The PDK used here is ASAP7 with modified .lib files: the timing, capacitance and power values were changed, while the .lef, .gds and wire RC files are unchanged. All results below are for the modified .lib, and differ from what the original PDK gives.

--- src/rtl/mem_access_stage.sv ---
`default_nettype none
// ============================================================================
//  Module   : mem_access_stage
//  Purpose  : MEM stage of the pipelined ARMv8 core. Issues 64-bit data
//             memory accesses over a req/ack handshake, stalls upstream while
//             an access is outstanding, aborts on timeout or misalignment and
//             registers the MEM/WB outputs.
//  Revision : 1.0 - initial release
// ============================================================================
module mem_access_stage #(
    parameter int DATA_WIDTH = 64,
    parameter int TIMEOUT    = 16
) (
    input  logic                  clock,
    input  logic                  reset,
    input  logic                  in_valid,
    input  logic [DATA_WIDTH-1:0] alu_result,
    input  logic [DATA_WIDTH-1:0] write_data,
    input  logic [4:0]            rd,
    input  logic                  MemRead,
    input  logic                  MemWrite,
    input  logic                  MemToReg,
    input  logic                  RegWrite,
    output logic                  stall,
    output logic                  mem_req,
    output logic                  mem_we,
    output logic [DATA_WIDTH-1:0] mem_addr,
    output logic [DATA_WIDTH-1:0] mem_wdata,
    input  logic                  mem_ack,
    input  logic [DATA_WIDTH-1:0] mem_rdata,
    output logic                  wb_valid,
    output logic [DATA_WIDTH-1:0] wb_data,
    output logic [4:0]            wb_rd,
    output logic                  wb_RegWrite,
    output logic                  fault
);

    // Counter only needs to reach TIMEOUT-1.
    localparam int                CNT_W    = (TIMEOUT > 2) ? $clog2(TIMEOUT) : 1;
    localparam logic [CNT_W-1:0]  CNT_LAST = CNT_W'(TIMEOUT - 1);
    localparam logic [4:0]        XZR      = 5'd31;

    typedef enum logic [0:0] {
        ST_IDLE = 1'b0,
        ST_WAIT = 1'b1
    } state_t;

    state_t                state_q, state_d;
    logic [CNT_W-1:0]      cnt_q, cnt_d;
    logic                  mem_req_q, mem_req_d;
    logic                  mem_we_q, mem_we_d;
    logic [DATA_WIDTH-1:0] mem_addr_q, mem_addr_d;
    logic [DATA_WIDTH-1:0] mem_wdata_q, mem_wdata_d;
    logic [4:0]            rd_q, rd_d;
    logic                  regwr_q, regwr_d;
    logic                  m2r_q, m2r_d;
    logic                  wb_valid_q, wb_valid_d;
    logic [DATA_WIDTH-1:0] wb_data_q, wb_data_d;
    logic [4:0]            wb_rd_q, wb_rd_d;
    logic                  wb_regwr_q, wb_regwr_d;
    logic                  fault_q, fault_d;

    logic                  mem_op;
    logic                  misaligned;

    assign mem_op     = in_valid & (MemRead | MemWrite);
    assign misaligned = (alu_result[2:0] != 3'b000);

    // Next-state, request and write-back selection; stall is combinational.
    always_comb begin
        state_d     = state_q;
        cnt_d       = cnt_q;
        mem_req_d   = mem_req_q;
        mem_we_d    = mem_we_q;
        mem_addr_d  = mem_addr_q;
        mem_wdata_d = mem_wdata_q;
        rd_d        = rd_q;
        regwr_d     = regwr_q;
        m2r_d       = m2r_q;
        wb_data_d   = wb_data_q;
        wb_rd_d     = wb_rd_q;
        // Pulsed outputs clear unless a completion happens this cycle.
        wb_valid_d  = 1'b0;
        wb_regwr_d  = 1'b0;
        fault_d     = 1'b0;
        stall       = 1'b0;

        case (state_q)
            ST_IDLE: begin
                if (in_valid) begin
                    if (!mem_op) begin
                        wb_valid_d = 1'b1;
                        wb_data_d  = alu_result;
                        wb_rd_d    = rd;
                        wb_regwr_d = RegWrite && (rd != XZR);
                    end else if (misaligned) begin
                        // Rejected without touching memory.
                        wb_valid_d = 1'b1;
                        fault_d    = 1'b1;
                        wb_data_d  = alu_result;
                        wb_rd_d    = rd;
                    end else begin
                        stall       = 1'b1;
                        state_d     = ST_WAIT;
                        cnt_d       = '0;
                        mem_req_d   = 1'b1;
                        // A store wins when both MemRead and MemWrite are set.
                        mem_we_d    = MemWrite;
                        mem_addr_d  = alu_result;
                        mem_wdata_d = write_data;
                        rd_d        = rd;
                        regwr_d     = RegWrite;
                        m2r_d       = MemToReg;
                    end
                end
            end
            ST_WAIT: begin
                if (mem_ack) begin
                    // Ack takes priority over a timeout in the same cycle.
                    state_d    = ST_IDLE;
                    mem_req_d  = 1'b0;
                    wb_valid_d = 1'b1;
                    wb_rd_d    = rd_q;
                    wb_regwr_d = regwr_q && (rd_q != XZR);
                    wb_data_d  = m2r_q ? mem_rdata : mem_addr_q;
                end else if (cnt_q == CNT_LAST) begin
                    state_d    = ST_IDLE;
                    mem_req_d  = 1'b0;
                    wb_valid_d = 1'b1;
                    fault_d    = 1'b1;
                    wb_rd_d    = rd_q;
                    wb_data_d  = mem_addr_q;
                end else begin
                    stall = 1'b1;
                    cnt_d = cnt_q + 1'b1;
                end
            end
            default: begin
                state_d = ST_IDLE;
            end
        endcase

        // Upstream must not see a stall while the core is held in reset.
        if (!reset) begin
            stall = 1'b0;
        end
    end

    // Pipeline and handshake registers.
    always_ff @(posedge clock or negedge reset) begin
        if (!reset) begin
            state_q     <= ST_IDLE;
            cnt_q       <= '0;
            mem_req_q   <= 1'b0;
            mem_we_q    <= 1'b0;
            mem_addr_q  <= '0;
            mem_wdata_q <= '0;
            rd_q        <= '0;
            regwr_q     <= 1'b0;
            m2r_q       <= 1'b0;
            wb_valid_q  <= 1'b0;
            wb_data_q   <= '0;
            wb_rd_q     <= '0;
            wb_regwr_q  <= 1'b0;
            fault_q     <= 1'b0;
        end else begin
            state_q     <= state_d;
            cnt_q       <= cnt_d;
            mem_req_q   <= mem_req_d;
            mem_we_q    <= mem_we_d;
            mem_addr_q  <= mem_addr_d;
            mem_wdata_q <= mem_wdata_d;
            rd_q        <= rd_d;
            regwr_q     <= regwr_d;
            m2r_q       <= m2r_d;
            wb_valid_q  <= wb_valid_d;
            wb_data_q   <= wb_data_d;
            wb_rd_q     <= wb_rd_d;
            wb_regwr_q  <= wb_regwr_d;
            fault_q     <= fault_d;
        end
    end

    assign mem_req     = mem_req_q;
    assign mem_we      = mem_we_q;
    assign mem_addr    = mem_addr_q;
    assign mem_wdata   = mem_wdata_q;
    assign wb_valid    = wb_valid_q;
    assign wb_data     = wb_data_q;
    assign wb_rd       = wb_rd_q;
    assign wb_RegWrite = wb_regwr_q;
    assign fault       = fault_q;

endmodule
`default_nettype wire
--- config.mk ---
export PLATFORM = asap7
export DESIGN_NAME = mem_access_stage
export DESIGN_NICKNAME = d
export VERILOG_FILES = /design/src/rtl/mem_access_stage.sv
export SDC_FILE = /design/constraint.sdc
export NUM_CORES = 1
export LEC_CHECK = 0
export BUFFER_PORTS_ARGS = -buffer_cell BUFx2_ASAP7_75t_R
export CAP_MARGIN = 20
export CORE_MARGIN = 1.5
export CORE_UTILIZATION = 43
export CORNER = TC
export DETAILED_ROUTE_END_ITERATION = 8
export HOLD_SLACK_MARGIN = 2.0
export PLACE_DENSITY = 0.66
export SLEW_MARGIN = 20
export SYNTH_ARGS = -nofsm -noshare
export SYNTH_HDL_FRONTEND = slang
export SYNTH_SLANG_ARGS = --single-unit
export TC_NLDM_LIB_FILES = /design/modified/asap7sc7p5t_AO_RVT_TT_nldm_211120.lib /design/modified/asap7sc7p5t_INVBUF_RVT_TT_nldm_220122.lib /design/modified/asap7sc7p5t_OA_RVT_TT_nldm_211120.lib /design/modified/asap7sc7p5t_SIMPLE_RVT_TT_nldm_211120.lib /design/modified/asap7sc7p5t_SEQ_RVT_TT_nldm_220123.lib
--- constraint.sdc ---
# times in ps, capacitances in fF
create_clock -name clock -period 520 [get_ports clock]
set_input_delay 104 -clock clock [delete_from_list [all_inputs] [get_ports clock]]
set_output_delay 104 -clock clock [all_outputs]
set_load 5 [all_outputs]
--- asap7_excerpts/config.mk ---
# Some lines of asap7/config.mk
# A value set with ?= is a default, which the design's own settings replace.
export DONT_USE_CELLS          = *x1p*_ASAP7* *xp*_ASAP7*
export DONT_USE_CELLS          += SDF* ICG*
export IO_PLACER_H             ?= M4
export IO_PLACER_V             ?= M5
export MIN_ROUTING_LAYER       ?= M2
export MIN_CLK_ROUTING_LAYER   ?= M4
export MAX_ROUTING_LAYER       ?= M7
--- asap7_excerpts/tech.lef ---
# Some lines of asap7/lef/asap7_tech_1x_201209.lef
LAYER M1
  TYPE ROUTING ;
  DIRECTION VERTICAL ;
  PITCH 0.036 ;
  WIDTH 0.018 ;
END M1
LAYER M2
  TYPE ROUTING ;
  DIRECTION HORIZONTAL ;
  WIDTH 0.018 ;
  PITCH 0.045 0.036 ;
END M2
LAYER M3
  TYPE ROUTING ;
  DIRECTION VERTICAL ;
  PITCH 0.036 ;
  WIDTH 0.018 ;
END M3
LAYER M4
  TYPE ROUTING ;
  DIRECTION HORIZONTAL ;
  PITCH 0.048 ;
  WIDTH 0.024 ;
END M4
LAYER M5
  TYPE ROUTING ;
  DIRECTION VERTICAL ;
  PITCH 0.048 ;
  WIDTH 0.024 ;
END M5
LAYER M6
  TYPE ROUTING ;
  DIRECTION HORIZONTAL ;
  PITCH 0.064 ;
  WIDTH 0.032 ;
END M6
LAYER M7
  TYPE ROUTING ;
  DIRECTION VERTICAL ;
  PITCH 0.064 ;
  WIDTH 0.032 ;
  TYPE ROUTING ;
  DIRECTION VERTICAL ;
END M7
# Some lines of asap7/lef/asap7sc7p5t_28_R_1x_220121a.lef
SITE asap7sc7p5t
  CLASS CORE ;
  SIZE 0.054 BY 0.270 ;
END asap7sc7p5t
--- asap7_excerpts/setRC.tcl ---
# Some lines of asap7/setRC.tcl
# kohm/um and fF/um, for estimates until the routed wires are extracted.
set_layer_rc -layer M2 -resistance 4.62311E-02 -capacitance 1.84542E-01
set_layer_rc -layer M3 -resistance 3.63251E-02 -capacitance 1.53955E-01
set_layer_rc -layer M4 -resistance 2.03083E-02 -capacitance 1.89434E-01
set_layer_rc -layer M5 -resistance 1.93005E-02 -capacitance 1.71593E-01
set_layer_rc -layer M6 -resistance 1.18619E-02 -capacitance 1.76146E-01
set_layer_rc -layer M7 -resistance 1.25311E-02 -capacitance 1.47030E-01
set_wire_rc -signal -resistance 3.23151E-02 -capacitance 1.73323E-01
set_wire_rc -clock -resistance 5.13971E-02 -capacitance 1.44549E-01
--- asap7_excerpts/modified/cells.lib ---
/* modified .lib (not the original values) */
/* An excerpt, not the whole library; the values are the modified ones that the flow read. It holds,
   for a selection of cell families, the type with the most total area after synthesis (run 1). Some
   cells of the worst setup path after layout (run 1) are included. Some of that path's arcs have
   their delay table, with only the index points near the path's slews and loads. Where several
   tables fit an arc's edges, the slowest sets its delay; tables that set no delay on this path are
   left out. The other tables are samples, cut to their first index points. Units and nominal
   conditions, the same in each file, are given once. Other cells, attributes and tables are
   omitted. */
/* /design/modified/asap7sc7p5t_AO_RVT_TT_nldm_211120.lib (modified) */
library (asap7sc7p5t_AO_RVT_TT_nldm_211120) {
  delay_model : table_lookup;
  capacitive_load_unit (1,ff);
  leakage_power_unit : "1pW";
  time_unit : "1ps";
  voltage_unit : "1V";
  nom_voltage : 0.7;
  lu_table_template (delay_template_7x7_x1) {
    variable_1 : input_net_transition;
    variable_2 : total_output_net_capacitance;
  }
  power_lut_template (power_template_7x7_x1) {
    variable_1 : input_transition_time;
    variable_2 : total_output_net_capacitance;
  }
  cell (AO21x1_ASAP7_75t_R) {
    area : 0.08748;
    leakage_power () {
      value : 97.0664;
    }
    pin (Y) {
      direction : output;
      function : "(A1 * A2) + (B)";
      max_capacitance : 46.08;
      internal_power () {
        related_pin : "B";
        when : "(!A1 * !A2)";
        rise_power (power_template_7x7_x1) {
          index_1 ("5, 10, 20");
          index_2 ("0.72, 1.44");
          values ( \
            "0.0970291, 0.100921", \
            "0.0930355, 0.0967075", \
            "0.0891226, 0.0922173" \
          );
        }
      }
    }
    pin (A1) {
      direction : input;
      capacitance : 0.494862;
      rise_capacitance : 0.494862;
      fall_capacitance : 0.487256;
    }
    pin (A2) {
      direction : input;
      capacitance : 0.507318;
      rise_capacitance : 0.507318;
      fall_capacitance : 0.506953;
    }
    pin (B) {
      direction : input;
      capacitance : 0.507956;
      rise_capacitance : 0.502414;
      fall_capacitance : 0.507956;
    }
  }
  cell (AO32x1_ASAP7_75t_R) {
    area : 0.11664;
    pin (Y) {
      direction : output;
      function : "(A1 * A2 * A3) + (B1 * B2)";
      max_capacitance : 46.08;
      timing () {
        related_pin : "A3";
        timing_sense : positive_unate;
        timing_type : combinational;
        when : "(A1 * A2 * B1 * !B2)";
        cell_fall (delay_template_7x7_x1) {
          index_1 ("20, 40, 80");
          index_2 ("5.76, 11.52, 23.04");
          values ( \
            "43.1113, 58.548, 88.9242", \
            "47.3022, 62.7425, 93.0925", \
            "54.4594, 69.9552, 100.341" \
          );
        }
      }
    }
    pin (A1) {
      direction : input;
      capacitance : 0.447135;
      rise_capacitance : 0.443675;
      fall_capacitance : 0.447135;
    }
    pin (A2) {
      direction : input;
      capacitance : 0.371016;
      rise_capacitance : 0.371016;
      fall_capacitance : 0.367732;
    }
    pin (A3) {
      direction : input;
      capacitance : 0.414141;
      rise_capacitance : 0.414141;
      fall_capacitance : 0.410335;
    }
    pin (B1) {
      direction : input;
      capacitance : 0.394315;
      rise_capacitance : 0.394315;
      fall_capacitance : 0.394303;
    }
    pin (B2) {
      direction : input;
      capacitance : 0.357008;
      rise_capacitance : 0.357008;
      fall_capacitance : 0.351972;
    }
  }
}
/* /design/modified/asap7sc7p5t_INVBUF_RVT_TT_nldm_220122.lib (modified) */
library (asap7sc7p5t_INVBUF_RVT_TT_nldm_211120) {
  lu_table_template (delay_template_7x7_x1) {
    variable_1 : input_net_transition;
    variable_2 : total_output_net_capacitance;
  }
  cell (BUFx2_ASAP7_75t_R) {
    area : 0.0729;
    leakage_power () {
      value : 68.213;
    }
    pin (Y) {
      direction : output;
      function : "A";
      max_capacitance : 92.16;
      timing () {
        related_pin : "A";
        timing_sense : positive_unate;
        timing_type : combinational;
        cell_fall (delay_template_7x7_x1) {
          index_1 ("10, 20");
          index_2 ("5.76, 11.52");
          values ( \
            "26.4939, 35.4951", \
            "29.7744, 38.8705" \
          );
        }
      }
    }
    pin (A) {
      direction : input;
      capacitance : 0.694563;
      rise_capacitance : 0.694563;
      fall_capacitance : 0.694499;
    }
  }
  cell (INVx1_ASAP7_75t_R) {
    area : 0.04374;
    leakage_power () {
      value : 28.6489;
    }
    pin (Y) {
      direction : output;
      function : "!A";
      max_capacitance : 46.08;
      timing () {
        related_pin : "A";
        timing_sense : negative_unate;
        timing_type : combinational;
        cell_rise (delay_template_7x7_x1) {
          index_1 ("5, 10");
          index_2 ("0.72, 1.44, 2.88");
          values ( \
            "5.52572, 7.873, 12.4604", \
            "6.95949, 9.29272, 13.8503" \
          );
        }
      }
    }
    pin (A) {
      direction : input;
      capacitance : 0.805906;
      rise_capacitance : 0.805906;
      fall_capacitance : 0.805541;
    }
  }
}
/* /design/modified/asap7sc7p5t_OA_RVT_TT_nldm_211120.lib (modified) */
library (asap7sc7p5t_OA_RVT_TT_nldm_211120) {
  lu_table_template (delay_template_7x7_x1) {
    variable_1 : input_net_transition;
    variable_2 : total_output_net_capacitance;
  }
  cell (OA31x2_ASAP7_75t_R) {
    area : 0.2187;
    leakage_power () {
      value : 185.388;
    }
    pin (Y) {
      direction : output;
      function : "(A1 * B1) + (A2 * B1) + (A3 * B1)";
      max_capacitance : 92.16;
      timing () {
        related_pin : "A1";
        timing_sense : positive_unate;
        timing_type : combinational;
        cell_rise (delay_template_7x7_x1) {
          index_1 ("5, 10, 20");
          index_2 ("1.44, 2.88");
          values ( \
            "30.2087, 34.5844", \
            "31.7661, 36.1335", \
            "35.1102, 39.4825" \
          );
        }
      }
    }
    pin (A1) {
      direction : input;
      capacitance : 1.12865;
      rise_capacitance : 1.10792;
      fall_capacitance : 1.12865;
    }
    pin (A2) {
      direction : input;
      capacitance : 1.13449;
      rise_capacitance : 1.11583;
      fall_capacitance : 1.13449;
    }
    pin (A3) {
      direction : input;
      capacitance : 1.36146;
      rise_capacitance : 1.36146;
      fall_capacitance : 1.35958;
    }
    pin (B1) {
      direction : input;
      capacitance : 0.642304;
      rise_capacitance : 0.642304;
      fall_capacitance : 0.632383;
    }
  }
}
/* /design/modified/asap7sc7p5t_SIMPLE_RVT_TT_nldm_211120.lib (modified) */
library (asap7sc7p5t_SIMPLE_RVT_TT_nldm_211120) {
  lu_table_template (delay_template_7x7_x1) {
    variable_1 : input_net_transition;
    variable_2 : total_output_net_capacitance;
  }
  power_lut_template (power_template_7x7_x1) {
    variable_1 : input_transition_time;
    variable_2 : total_output_net_capacitance;
  }
  cell (AND2x2_ASAP7_75t_R) {
    area : 0.08748;
    pin (Y) {
      direction : output;
      function : "(A * B)";
      max_capacitance : 92.16;
      timing () {
        related_pin : "B";
        timing_sense : positive_unate;
        timing_type : combinational;
        cell_fall (delay_template_7x7_x1) {
          index_1 ("20, 40, 80");
          index_2 ("1.44, 2.88");
          values ( \
            "35.8276, 40.3719", \
            "45.3239, 50.026", \
            "58.6995, 63.7088" \
          );
        }
      }
    }
    pin (A) {
      direction : input;
      capacitance : 0.478493;
      rise_capacitance : 0.478493;
      fall_capacitance : 0.465402;
    }
    pin (B) {
      direction : input;
      capacitance : 0.521059;
      rise_capacitance : 0.520765;
      fall_capacitance : 0.521059;
    }
  }
  cell (AND3x1_ASAP7_75t_R) {
    area : 0.08748;
    leakage_power () {
      value : 49.3724;
    }
    pin (Y) {
      direction : output;
      function : "(A * B * C)";
      max_capacitance : 46.08;
      internal_power () {
        related_pin : "C";
        rise_power (power_template_7x7_x1) {
          index_1 ("5, 10, 20");
          index_2 ("0.72, 1.44, 2.88");
          values ( \
            "0.100957, 0.105361, 0.110095", \
            "0.0976374, 0.10184, 0.106601", \
            "0.092743, 0.0965556, 0.0989209" \
          );
        }
      }
    }
    pin (A) {
      direction : input;
      capacitance : 0.583857;
      rise_capacitance : 0.583211;
      fall_capacitance : 0.583857;
    }
    pin (B) {
      direction : input;
      capacitance : 0.547485;
      rise_capacitance : 0.547485;
      fall_capacitance : 0.53569;
    }
    pin (C) {
      direction : input;
      capacitance : 0.546767;
      rise_capacitance : 0.546767;
      fall_capacitance : 0.533884;
    }
  }
  cell (NAND2x1_ASAP7_75t_R) {
    area : 0.08748;
    leakage_power () {
      value : 74.8131;
    }
    pin (Y) {
      direction : output;
      function : "(!A) + (!B)";
      max_capacitance : 46.08;
      timing () {
        related_pin : "A";
        timing_sense : negative_unate;
        timing_type : combinational;
        cell_rise (delay_template_7x7_x1) {
          index_1 ("5, 10");
          index_2 ("0.72, 1.44, 2.88");
          values ( \
            "8.50922, 10.9399, 15.6807", \
            "9.91585, 12.4263, 17.1513" \
          );
        }
      }
    }
    pin (A) {
      direction : input;
      capacitance : 1.13871;
      rise_capacitance : 1.13871;
      fall_capacitance : 1.09707;
    }
    pin (B) {
      direction : input;
      capacitance : 1.13888;
      rise_capacitance : 1.13717;
      fall_capacitance : 1.13888;
    }
  }
  cell (NOR2x1_ASAP7_75t_R) {
    area : 0.08748;
    leakage_power () {
      value : 46.7758;
    }
    pin (Y) {
      direction : output;
      function : "(!A * !B)";
      max_capacitance : 46.08;
      timing () {
        related_pin : "A";
        timing_sense : negative_unate;
        timing_type : combinational;
        cell_rise (delay_template_7x7_x1) {
          index_1 ("5, 10");
          index_2 ("0.72, 1.44, 2.88");
          values ( \
            "8.9263, 11.6247, 16.9406", \
            "10.3724, 13.0921, 18.4357" \
          );
        }
      }
    }
    pin (A) {
      direction : input;
      capacitance : 0.951292;
      rise_capacitance : 0.915556;
      fall_capacitance : 0.951292;
    }
    pin (B) {
      direction : input;
      capacitance : 0.966321;
      rise_capacitance : 0.966321;
      fall_capacitance : 0.963974;
    }
  }
  cell (OR2x2_ASAP7_75t_R) {
    area : 0.08748;
    leakage_power () {
      value : 124.654;
    }
    pin (Y) {
      direction : output;
      function : "(A) + (B)";
      max_capacitance : 92.16;
    }
    pin (A) {
      direction : input;
      capacitance : 0.532053;
      rise_capacitance : 0.520231;
      fall_capacitance : 0.532053;
    }
    pin (B) {
      direction : input;
      capacitance : 0.546802;
      rise_capacitance : 0.546802;
      fall_capacitance : 0.545537;
    }
  }
  cell (OR4x1_ASAP7_75t_R) {
    area : 0.10206;
    pin (Y) {
      direction : output;
      function : "(A) + (B) + (C) + (D)";
      max_capacitance : 46.08;
      timing () {
        related_pin : "C";
        timing_sense : positive_unate;
        timing_type : combinational;
        cell_fall (delay_template_7x7_x1) {
          index_1 ("40, 80, 160");
          index_2 ("2.88, 5.76");
          values ( \
            "47.6622, 57.4727", \
            "53.395, 63.4379", \
            "61.7583, 72.0601" \
          );
        }
      }
    }
    pin (A) {
      direction : input;
      capacitance : 0.625984;
      rise_capacitance : 0.625984;
      fall_capacitance : 0.622123;
    }
    pin (B) {
      direction : input;
      capacitance : 0.579448;
      rise_capacitance : 0.568128;
      fall_capacitance : 0.579448;
    }
    pin (C) {
      direction : input;
      capacitance : 0.575166;
      rise_capacitance : 0.56388;
      fall_capacitance : 0.575166;
    }
    pin (D) {
      direction : input;
      capacitance : 0.595594;
      rise_capacitance : 0.582532;
      fall_capacitance : 0.595594;
    }
  }
  cell (TIEHIx1_ASAP7_75t_R) {
    area : 0.04374;
    leakage_power () {
      value : 0.78915;
    }
    pin (H) {
      direction : output;
      function : "1";
    }
  }
}
/* /design/modified/asap7sc7p5t_SEQ_RVT_TT_nldm_220123.lib (modified) */
library (asap7sc7p5t_SEQ_RVT_TT_nldm_220123) {
  lu_table_template (delay_template_7x7) {
    variable_1 : input_net_transition;
    variable_2 : total_output_net_capacitance;
  }
  power_lut_template (passive_power_template_7x1) {
    variable_1 : input_transition_time;
  }
  cell (DFFASRHQNx1_ASAP7_75t_R) {
    area : 0.37908;
    leakage_power () {
      value : 141.392;
    }
    pin (QN) {
      direction : output;
      function : "IQN";
      max_capacitance : 46.08;
      timing () {
        related_pin : "CLK";
        timing_sense : non_unate;
        timing_type : rising_edge;
        cell_fall (delay_template_7x7) {
          index_1 ("5, 10, 20");
          index_2 ("5.76, 11.52, 23.04");
          values ( \
            "86.2905, 109.418, 150.91", \
            "88.1407, 111.274, 152.761", \
            "91.7393, 114.874, 156.362" \
          );
        }
      }
    }
    pin (CLK) {
      direction : input;
      capacitance : 0.583253;
      rise_capacitance : 0.583253;
      fall_capacitance : 0.580981;
      internal_power () {
        when : "(!D * !RESETN * !SETN * !QN)";
        rise_power (passive_power_template_7x1) {
          index_1 ("5, 10");
          values ( \
            "0.336438, 0.332776" \
          );
        }
      }
    }
    pin (D) {
      direction : input;
      capacitance : 0.707716;
      rise_capacitance : 0.707716;
      fall_capacitance : 0.704031;
    }
    pin (RESETN) {
      direction : input;
      capacitance : 0.932135;
      rise_capacitance : 0.932135;
      fall_capacitance : 0.929028;
    }
    pin (SETN) {
      direction : input;
      capacitance : 1.36011;
      rise_capacitance : 1.35732;
      fall_capacitance : 1.36011;
    }
    ff (IQN,IQNN) {
      clear : "!SETN";
      clocked_on : "CLK";
      next_state : "!D";
      preset : "!RESETN";
    }
  }
}
# results with the modified .lib
# [Word-level counts from Yosys, hierarchy flattened]
# Index checks and enable logic that the tools add are counted.
[word_totals] regBits=214 latch_bits=0 ramBits=0 mem_bits_ro=0 out_inout_bits=203 mem_count=0
[op_classes] add_sub_neg=1 n_mul=0 div=0 order_cmp=0 eq_ne=10 n_shift=0 mux=46 bitwise=4 reduce_logical=7
[op_table] operator="$mux W64" count=6
[op_table] operator="$pmux W64 S2" count=1
[op_table] operator="$mux W5" count=5
[op_table] operator="$mux W1" count=22
[op_table] operator="$mux W4" count=5
[op_table] operator="$ne A2 B2 Y1 const B" count=5
[op_table] operator="$ne A5 B5 Y1 const B" count=2
[op_table] operator="$pmux W1 S2" count=5
[op_table] operator="$pmux W5 S2" count=1
[op_table] operator="$pmux W4 S2" count=1
[op_table] operator="$reduce_and A4 Y1" count=2
[op_table] operator="$reduce_and A5 Y1" count=1
[op_table] operator="$add A4 B1 Y4 const B" count=1
[op_table] operator="$eq A4 B4 Y1 const B" count=1
[op_table] operator="$ne A3 B2 Y1 const B" count=1
[op_table] operator="$ne A3 B3 Y1 const B" count=1
[op_table] operator="$reduce_and A3 Y1" count=1
[op_table] operator="$reduce_bool A3 Y1" count=1
[op_table] operator="$logic_and A1 B1 Y1" count=2
[op_table] operator="$not A1 Y1" count=2
[op_table] operator="$and A1 B1 Y1" count=1
[op_table] operator="$or A1 B1 Y1" count=1

# [Longest topological paths before layout]
# Gate-level depths: netlist (run 1).
[logic_depth] depth_word=6 mapped_depth=8

# [Worst setup path after synthesis (run 1)]
# OpenSTA, ideal clock, no wires.
[synth_timing] path_kind="input to output" start="input in_valid" end="output stall" arrival_time_ps=251.8 t_required_ps=416.0 path_slack_ps=164.2 stages=4 cell_sequence="OA211x2 > AO32x1 > BUFx2 > AND2x2"
[synth_between] elab_chain_cells=5
[synth_rtl] item="start, declared" line_no="16" rtl="input logic in_valid,"
[synth_rtl] item="$and A1 B1 Y1" line_no="66" rtl="assign mem_op = in_valid & (MemRead | MemWrite);"
[synth_rtl] item="$mux W1"
[synth_rtl] item="$mux W1 (*)"
[synth_rtl] item="$pmux W1 S2 (*)"
[synth_rtl] item="named net state_d" line_no="48" rtl="state_t state_q, state_d;"
[synth_rtl] item="$mux W1 (*)" line_no="144" rtl="if (!reset) begin"
[synth_rtl] item="end, declared" line_no="24" rtl="output logic stall,"
# The timed path passes the listed nets; every way through them passes the cells marked *.

# [Final worst setup path (run 1)]
[layout_timing] start="register cnt_q[0]" end="output stall"
[layout_between] elab_chain_cells=5
[layout_rtl] item="start, declared" line_no="49" rtl="logic [CNT_W-1:0] cnt_q, cnt_d;"
[layout_rtl] item="start signal, assigned" line_no="168" rtl="cnt_q <= cnt_d;"
[layout_rtl] item="$eq A4 B4 Y1" line_no="126" rtl="end else if (cnt_q == CNT_LAST) begin"
[layout_rtl] item="$mux W1" line_no="126"
[layout_rtl] item="$mux W1" line_no="118" rtl="if (mem_ack) begin"
[layout_rtl] item="$pmux W1 S2" line_no="88" rtl="case (state_q)"
[layout_rtl] item="$mux W1" line_no="144"
# No other way between the ends.

# [The excerpt's cells in the synthesized netlist (run 1)]
[synth_cells_by_type] cell="DFFASRHQNx1" count=214 area_um2=81.123
[synth_cells_by_type] cell="AND3x1" count=188 area_um2=16.446
[synth_cells_by_type] cell="AO21x1" count=166 area_um2=14.522
[synth_cells_by_type] cell="OA31x2" count=64 area_um2=13.997
[synth_cells_by_type] cell="INVx1" count=212 area_um2=9.273
[synth_cells_by_type] cell="BUFx2" count=86 area_um2=6.269
[synth_cells_by_type] cell="AND2x2" count=69 area_um2=6.036
[synth_cells_by_type] cell="OR2x2" count=67 area_um2=5.861
[synth_cells_by_type] cell="NOR2x1" count=15 area_um2=1.312
[synth_cells_by_type] cell="NAND2x1" count=7 area_um2=0.612
[synth_cells_by_type] cell="AO32x1" count=3 area_um2=0.350
[synth_cells_by_type] cell="OR4x1" count=1 area_um2=0.102
[synth_cells_by_type] cell="TIEHIx1" count=1 area_um2=0.044
[synth_cells_by_type] cell="types not in the excerpt (14)" count=144 area_um2=15.513
[synth_cells_by_type] cell="all cells" count=1237 area_um2=171.461

# [Cell delays on the worst setup path of the routed design (run 1)]
# With extracted wires. A load is pins plus wire; the timer also models wire resistance, so a delay can differ from the table's value at that load.
[layout_path_start] path_kind="register to output" launch_clk_at_ps=95.5
[layout_arcs] cell="DFFASRHQNx1" pins="CLK->QN" edges="rise->fall" input_wire_delay_ps=0.0 in_slew_ps=16.3 fanout=6 load_fF=5.93 cell_delay_ps=90.9
[layout_arcs] cell="OR4x1" pins="C->Y" edges="fall->fall" input_wire_delay_ps=0.2 in_slew_ps=62.9 fanout=5 load_fF=4.11 cell_delay_ps=55.1
[layout_arcs] cell="AO32x1" pins="A3->Y" edges="fall->fall" input_wire_delay_ps=0.3 in_slew_ps=34.9 fanout=7 load_fF=8.79 cell_delay_ps=53.5
[layout_arcs] cell="AND2x2" pins="B->Y" edges="fall->fall" input_wire_delay_ps=1.7 in_slew_ps=56.0 fanout=1 load_fF=0.80 cell_delay_ps=48.6
[layout_arcs] cell="BUFx2" pins="A->Y" edges="fall->fall" input_wire_delay_ps=0.0 in_slew_ps=16.5 fanout=1 load_fF=6.18 cell_delay_ps=28.4
[layout_path_end] arrival_time_ps=375.8 t_required_ps=416.0 path_slack_ps=40.2

# results with the modified .lib
==> impl_metrics.env, run 1 <==
export IMPL_post_synth_top_area_fraction=0.473
export IMPL_coreArea_um2=393
export IMPL_slew_violations=0
export IMPL_multi_input_area_um2=72.1
export IMPL_path_clk_slew_ps=17
export IMPL_crit_path_max_incr_delay_ps=91
export IMPL_die_y_um=23.0
export IMPL_gp_congestion=0.566
export IMPL_path_cells="OR4x1, AO32x1, AND2x2, BUFx2"
export IMPL_cts_num_sinks=214
export IMPL_path_buf_inv=1
export IMPL_max_freq_ghz=2.08
export IMPL_netlist_top_cells_area="DFFASRHQNx1, AND3x1, AO21x1"
export IMPL_synth_seq_cells=214
export IMPL_register_area_um2=81.1
export IMPL_io_pins=408
export IMPL_drc=0
export IMPL_vias=13600
export IMPL_path_class="reg -> out"
export IMPL_crit_path_max_fanout=7
export IMPL_netlist_instances=1237
export IMPL_hp_class="in -> async"
export IMPL_m2_usage=0.225
export IMPL_yosysTopAreaCell="DFFASRHQNx1"
export IMPL_fin_hold_ws_ps=16.6
export IMPL_dieArea_um2=528
export IMPL_ir_drop_v=0.00258
export IMPL_finalHoldViolations=0
export IMPL_routed_via_density=6.94
export IMPL_drtIter0Drc=255
export IMPL_r2r_end="wb_data[58]"
export IMPL_cts_buffers=24
export IMPL_worstPathRequired_ps=416
export IMPL_crit_family="simple AND/OR/NAND/NOR gates"
export IMPL_crit_path_end="stall"
export IMPL_grtUsageTotal=0.107
export IMPL_power_density_mw_per_mm2=8780
export IMPL_critical_path_depth=4
export IMPL_layout_nets=2002
export IMPL_reg2reg_depth=6
export IMPL_syn_to_final_growth_pct=25.8
export IMPL_placed_cell_area_um2=208
export IMPL_timing_rr_start="state_q"
export IMPL_final_area_um2=216
export IMPL_clockRootBuffer="BUFx4"
export IMPL_outcome="finished clean"
export IMPL_use_m4=0.0628
export IMPL_grt_pass1_wl_um=7250
export IMPL_min_period_ps=480
export IMPL_period_share=0.923
export IMPL_cp_arrival_ps=376
export IMPL_h_tree_depth=1
export IMPL_diodes=0
export IMPL_grt_pass1_vias=12500
export IMPL_clk_insertion_delay_late_ps=96
export IMPL_final_cell_mix="BUFx2, DFFASRHQNx1, TIEHIx1"
export IMPL_mostFrequentLayoutCell="BUFx2"
export IMPL_crit_path_start_kind="flop"
export IMPL_overflow=0
export IMPL_fin_skew_ps=8.25
export IMPL_start_util=0.437
export IMPL_hpwl_um=3320
export IMPL_critPathLaunch="cnt_q[0]"
export IMPL_use_m3=0.202
export IMPL_port_buffers=407
export IMPL_cellLeakagePower_nw=88.5
export IMPL_fillerInstances=2196
export IMPL_routed_wirelength_um=4880
export IMPL_grt_busiest_layer="M2"
export IMPL_yosys_warnings=1
export IMPL_syn_area_um2=171
export IMPL_slew_headroom=0.206
export IMPL_ys_seq_area_frac=0.473
export IMPL_dr_pass1_iters=4
export IMPL_reg2reg_setup_slack_ps=80
export IMPL_routedWlPerCell_um=2.50
export IMPL_rsz0062_at_grt="false"
export IMPL_synthDistinctLibCells=27
export IMPL_timing_setup_tns_ps=0
export IMPL_cap_violations=0
export IMPL_drtAntennaViolNets=0
export IMPL_end_kind="output pin"
export IMPL_cts_tree="done"
export IMPL_cts_setup_buffers=0
export IMPL_clockBufferDepth=3
export IMPL_setup_viol=0
export IMPL_worst_pin_slew_ps=254
export IMPL_fp_row_count=73
export IMPL_grt_max_degree=116
export IMPL_cp_slowest_cell="DFFASRHQNx1"
export IMPL_fp_dieW_um=23.0
export IMPL_syn_area_per_cell_um2=0.139
export IMPL_drive_gt1_frac=0.433
## what timing repair did
item,4_1_cts,5_1_grt
gates resized for setup,0,0
hold buffers,1,0
endpoints found under the hold margin,3,0
## registers in the layout, indices dropped and copies added (netlist names), 4 cells and up
| name | flops |
|---|---|
| cnt_q | 4 |
| mem_addr | 64 |
| mem_wdata | 64 |
| rd_q | 5 |
| wb_data | 64 |
| wb_rd | 5 |
## metal layers
layer,share of wire,wire length (µm),vias to the layer above
M1,-,-,4938
M2,0.34,1640,7337
M3,0.44,2160,1035
M4,0.16,773,269
M5,0.062,304,0
M6,0,0,0
M7,0,0,-
## cells by family (layout without fill, tap and decap cells)
family | count (synthesis) | after routing | share of synthesized area
AO/OA/AOI/OAI | 351 | 351 | 0.240
buffers and inverters | 318 | 678 | 0.106
flip-flops | 214 | 214 | 0.473
other | 1 | 214 | 0.000255
AND/OR/NAND/NOR | 353 | 353 | 0.181
## worst register-to-register path: stages (launching register included)
cell and delay [ps]:
DFFASRHQNx1 69, BUFx10 52, NOR2x1 65, AO222x2 74
BUFx6f 46, AND2x2 100, AO21x2 22
## cell usage after synthesis
cell type    instances
BUFx12f              2
INVx3                1
BUFx2               86
BUFx6f               9
OA211x2              3
BUFx3                8
OAI21x1              4
AO32x1               3
OR5x1                1
NAND2x1              7
NOR2x1              15
AND5x1               1
TIEHIx1              1
OA31x2              64
AND3x1             188
INVx1              212
AND4x1               2
AND2x2              69
AO21x1             166
OR3x1                1
DFFASRHQNx1        214
AO21x2              41
NOR3x1               1
OA21x2              69
OR2x2               67
AO222x2              1
OR4x1                1
## final cells by class
type                       instances  share of cell area
tie                              214              0.0434
timing repair buffer             426               0.154
tap                              146              0.0197
clock buffer                      39              0.0295
multi-input combinational        704               0.334
inverter                         213              0.0435
sequential                       214               0.376
## through the flow
| stage | util | power (W) | cells | setup WS [ps] |
|---|---|---|---|---|
| 6_report | 0.549 | 0.00189 | 1956 | 40.2 |
| 5_1_grt | 0.549 | 0.00195 | 1956 | 24.7 |
| 4_1_cts | 0.545 | 0.00190 | 1952 | 36.8 |
| 3_5_place_dp | 0.529 | 0.00140 | 1912 | 102 |
| 3_3_place_gp | 0.529 | 0.00140 | 1912 | 107 |
| 2_1_floorplan | - | 0.00120 | 1450 | 164 |
## where the power goes
part           internal, W  switching (W)  total [W]  leakage, nW
sequential        0.000650      0.0000387   0.000689         17.6
combinational     0.000293       0.000416   0.000709         66.6
clock             0.000292       0.000205   0.000497         4.29
## how the worst min path moves through the flow
| stage | startpoint | to |
|---|---|---|
| floorplan | cnt_q[3] | cnt_q[3] |
| global placement | mem_wdata[20] | mem_wdata[20] |
| detailed placement | mem_wdata[27] | mem_wdata[27] |
| CTS | reset | mem_wdata[58] |
| global route | reset | mem_wdata[58] |
| finish | reset | mem_wdata[58] |
Note: power is estimated with default switching activity, not from simulation.
==> inputs of run 2 (changes only) <==
- PLACE_DENSITY: 0.66 -> 0.69
- SLEW_MARGIN: 20 -> 15
- clock period: 520 -> 420 ps (I/O delays scaled with it)
# results with the modified .lib
==> impl_metrics.env, run 2 (synthesis gave the netlist of run 1 again) <==
export IMPL_cp_arrival_ps=323
export IMPL_hpwl_um=3350
export IMPL_io_pins=408
export IMPL_rsz0062_at_grt="false"
export IMPL_start_util=0.437
export IMPL_die_y_um=23.0
export IMPL_cap_violations=0
export IMPL_worstPathRequired_ps=336
export IMPL_max_freq_ghz=2.45
export IMPL_port_buffers=407
export IMPL_crit_path_max_fanout=7
export IMPL_register_area_um2=81.1
export IMPL_overflow=0
export IMPL_dr_pass1_iters=4
export IMPL_reg2reg_depth=6
export IMPL_diodes=0
export IMPL_fin_cells=1968
export IMPL_p_total_w=0.00227
export IMPL_crit_path_start_kind="flop"
export IMPL_fin_skew_ps=7.14
export IMPL_wl_m4_um=688
export IMPL_placed_cell_area_um2=208
export IMPL_wl_m2_um=1670
export IMPL_ir_drop_v=0.00371
export IMPL_clk_insertion_delay_late_ps=96
export IMPL_drtAntennaViolNets=0
export IMPL_min_path_cells=2
export IMPL_clockRootBuffer="BUFx4"
export IMPL_slew_headroom=0.215
export IMPL_clockBufferDepth=3
export IMPL_setup_viol=0
export IMPL_h_tree_depth=1
export IMPL_vias=13900
export IMPL_power_density_mw_per_mm2=10500
export IMPL_drc=0
export IMPL_min_period_ps=407
export IMPL_cts_tree="done"
export IMPL_grtUsageTotal=0.108
export IMPL_routed_wirelength_um=4950
export IMPL_fp_row_count=73
export IMPL_gp_congestion=0.563
export IMPL_period_share=0.970
export IMPL_timing_setup_tns_ps=0
export IMPL_m3_length_um=2200
export IMPL_drtIter0Drc=336
export IMPL_cts_num_sinks=214
export IMPL_fin_util=0.549
export IMPL_finalHoldViolations=0
export IMPL_layout_nets=2018
export IMPL_dieArea_um2=528
export IMPL_fp_dieW_um=23.0
export IMPL_multi_input_area_um2=72.2
export IMPL_worst_pin_slew_ps=251
export IMPL_final_cell_mix="BUFx2, DFFASRHQNx1, TIEHIx1"
export IMPL_grt_max_degree=147
export IMPL_grt_pass1_vias=12600
export IMPL_end_kind="output pin"
export IMPL_final_area_um2=216
export IMPL_path_class="reg -> out"
export IMPL_drive_gt1_frac=0.437
export IMPL_fillerInstances=2103
export IMPL_slew_violations=0
export IMPL_cts_buffers=25
export IMPL_cellLeakagePower_nw=88.3
export IMPL_grt_pass1_wl_um=7320
export IMPL_routedWlPerCell_um=2.51
export IMPL_mostFrequentLayoutCell="BUFx2"
export IMPL_path_clk_slew_ps=17
export IMPL_hp_class="in -> reg"
export IMPL_reg2reg_setup_slack_ps=45
export IMPL_outcome="finished clean"
export IMPL_syn_to_final_growth_pct=25.7
export IMPL_coreArea_um2=393
export IMPL_placedCellCount=1914
export IMPL_routed_via_density=7.08
[run 2: cell count changes in the layout (fill, tap and decap cells not counted), moves of 2 or more]
cell and change:
BUFx3 +7, BUFx8 -7, BUFx10 -2, BUFx6f +3, BUFx2 +11
[run 2: worst max-delay path: stages, from the launching register on]
cell and delay (ps):
DFFASRHQNx1 71, OA211x2 53, AO32x2 41, AND2x4 37, BUFx3 23
[run 2: layout make-up]
| class | count | area share |
|---|---|---|
| Sequential cell | 214 | 0.376 |
| Clock inverter | 1 | 0.000406 |
| Inverter | 213 | 0.0436 |
| Clock buffer | 35 | 0.0236 |
| Timing Repair Buffer | 441 | 0.158 |
| Multi-Input combinational cell | 704 | 0.335 |
| Tap cell | 146 | 0.0198 |
| Tie cell | 214 | 0.0434 |
[run 2: power by group]
group / total, W / switching [W] / internal, W
Sequential: 0.000851 / 0.0000459 / 0.000805
Combinational: 0.000885 / 0.000520 / 0.000364
Clock: 0.000530 / 0.000247 / 0.000283
[run 2: routing by layer]
layer / part of all wire / track usage / vias up
M1: - / - / 4966
M3: 0.44 / 0.202 / 1105
M7: 0 / 0 / -
M2: 0.34 / 0.231 / 7572
M5: 0.078 / 0.0511 / 0
M6: 0 / 0 / 0
M4: 0.14 / 0.0507 / 290
[run 2: path summary, 6_finish.rpt]
kind | start | to
max in group asynchronous | reset | wb_data[39]
min | alu_result[7] | mem_addr[7]
max | state_q | stall
min in group asynchronous | reset | mem_addr[4]
min reg2reg | mem_wdata[1] | mem_wdata[1]
max reg2reg | state_q | mem_addr[54]
[run 2: through the flow]
step           setup slack [ps]  hold slack (ps)
2_1_floorplan              96.2             61.4
3_3_place_gp               53.0             68.5
3_5_place_dp               50.0             68.4
4_1_cts                    2.58             2.13
5_1_grt                   0.259             4.97
6_report                   12.6             12.5
[run 2: what timing repair did]
action | in CTS | in global routing
setup endpoints to repair | 1 | 1
setup buffers | 4 | 4
pin swaps | 2 | 3
endpoints found under the hold margin | 27 | 2
hold buffers | 6 | 2
resized for setup | 1 | 3
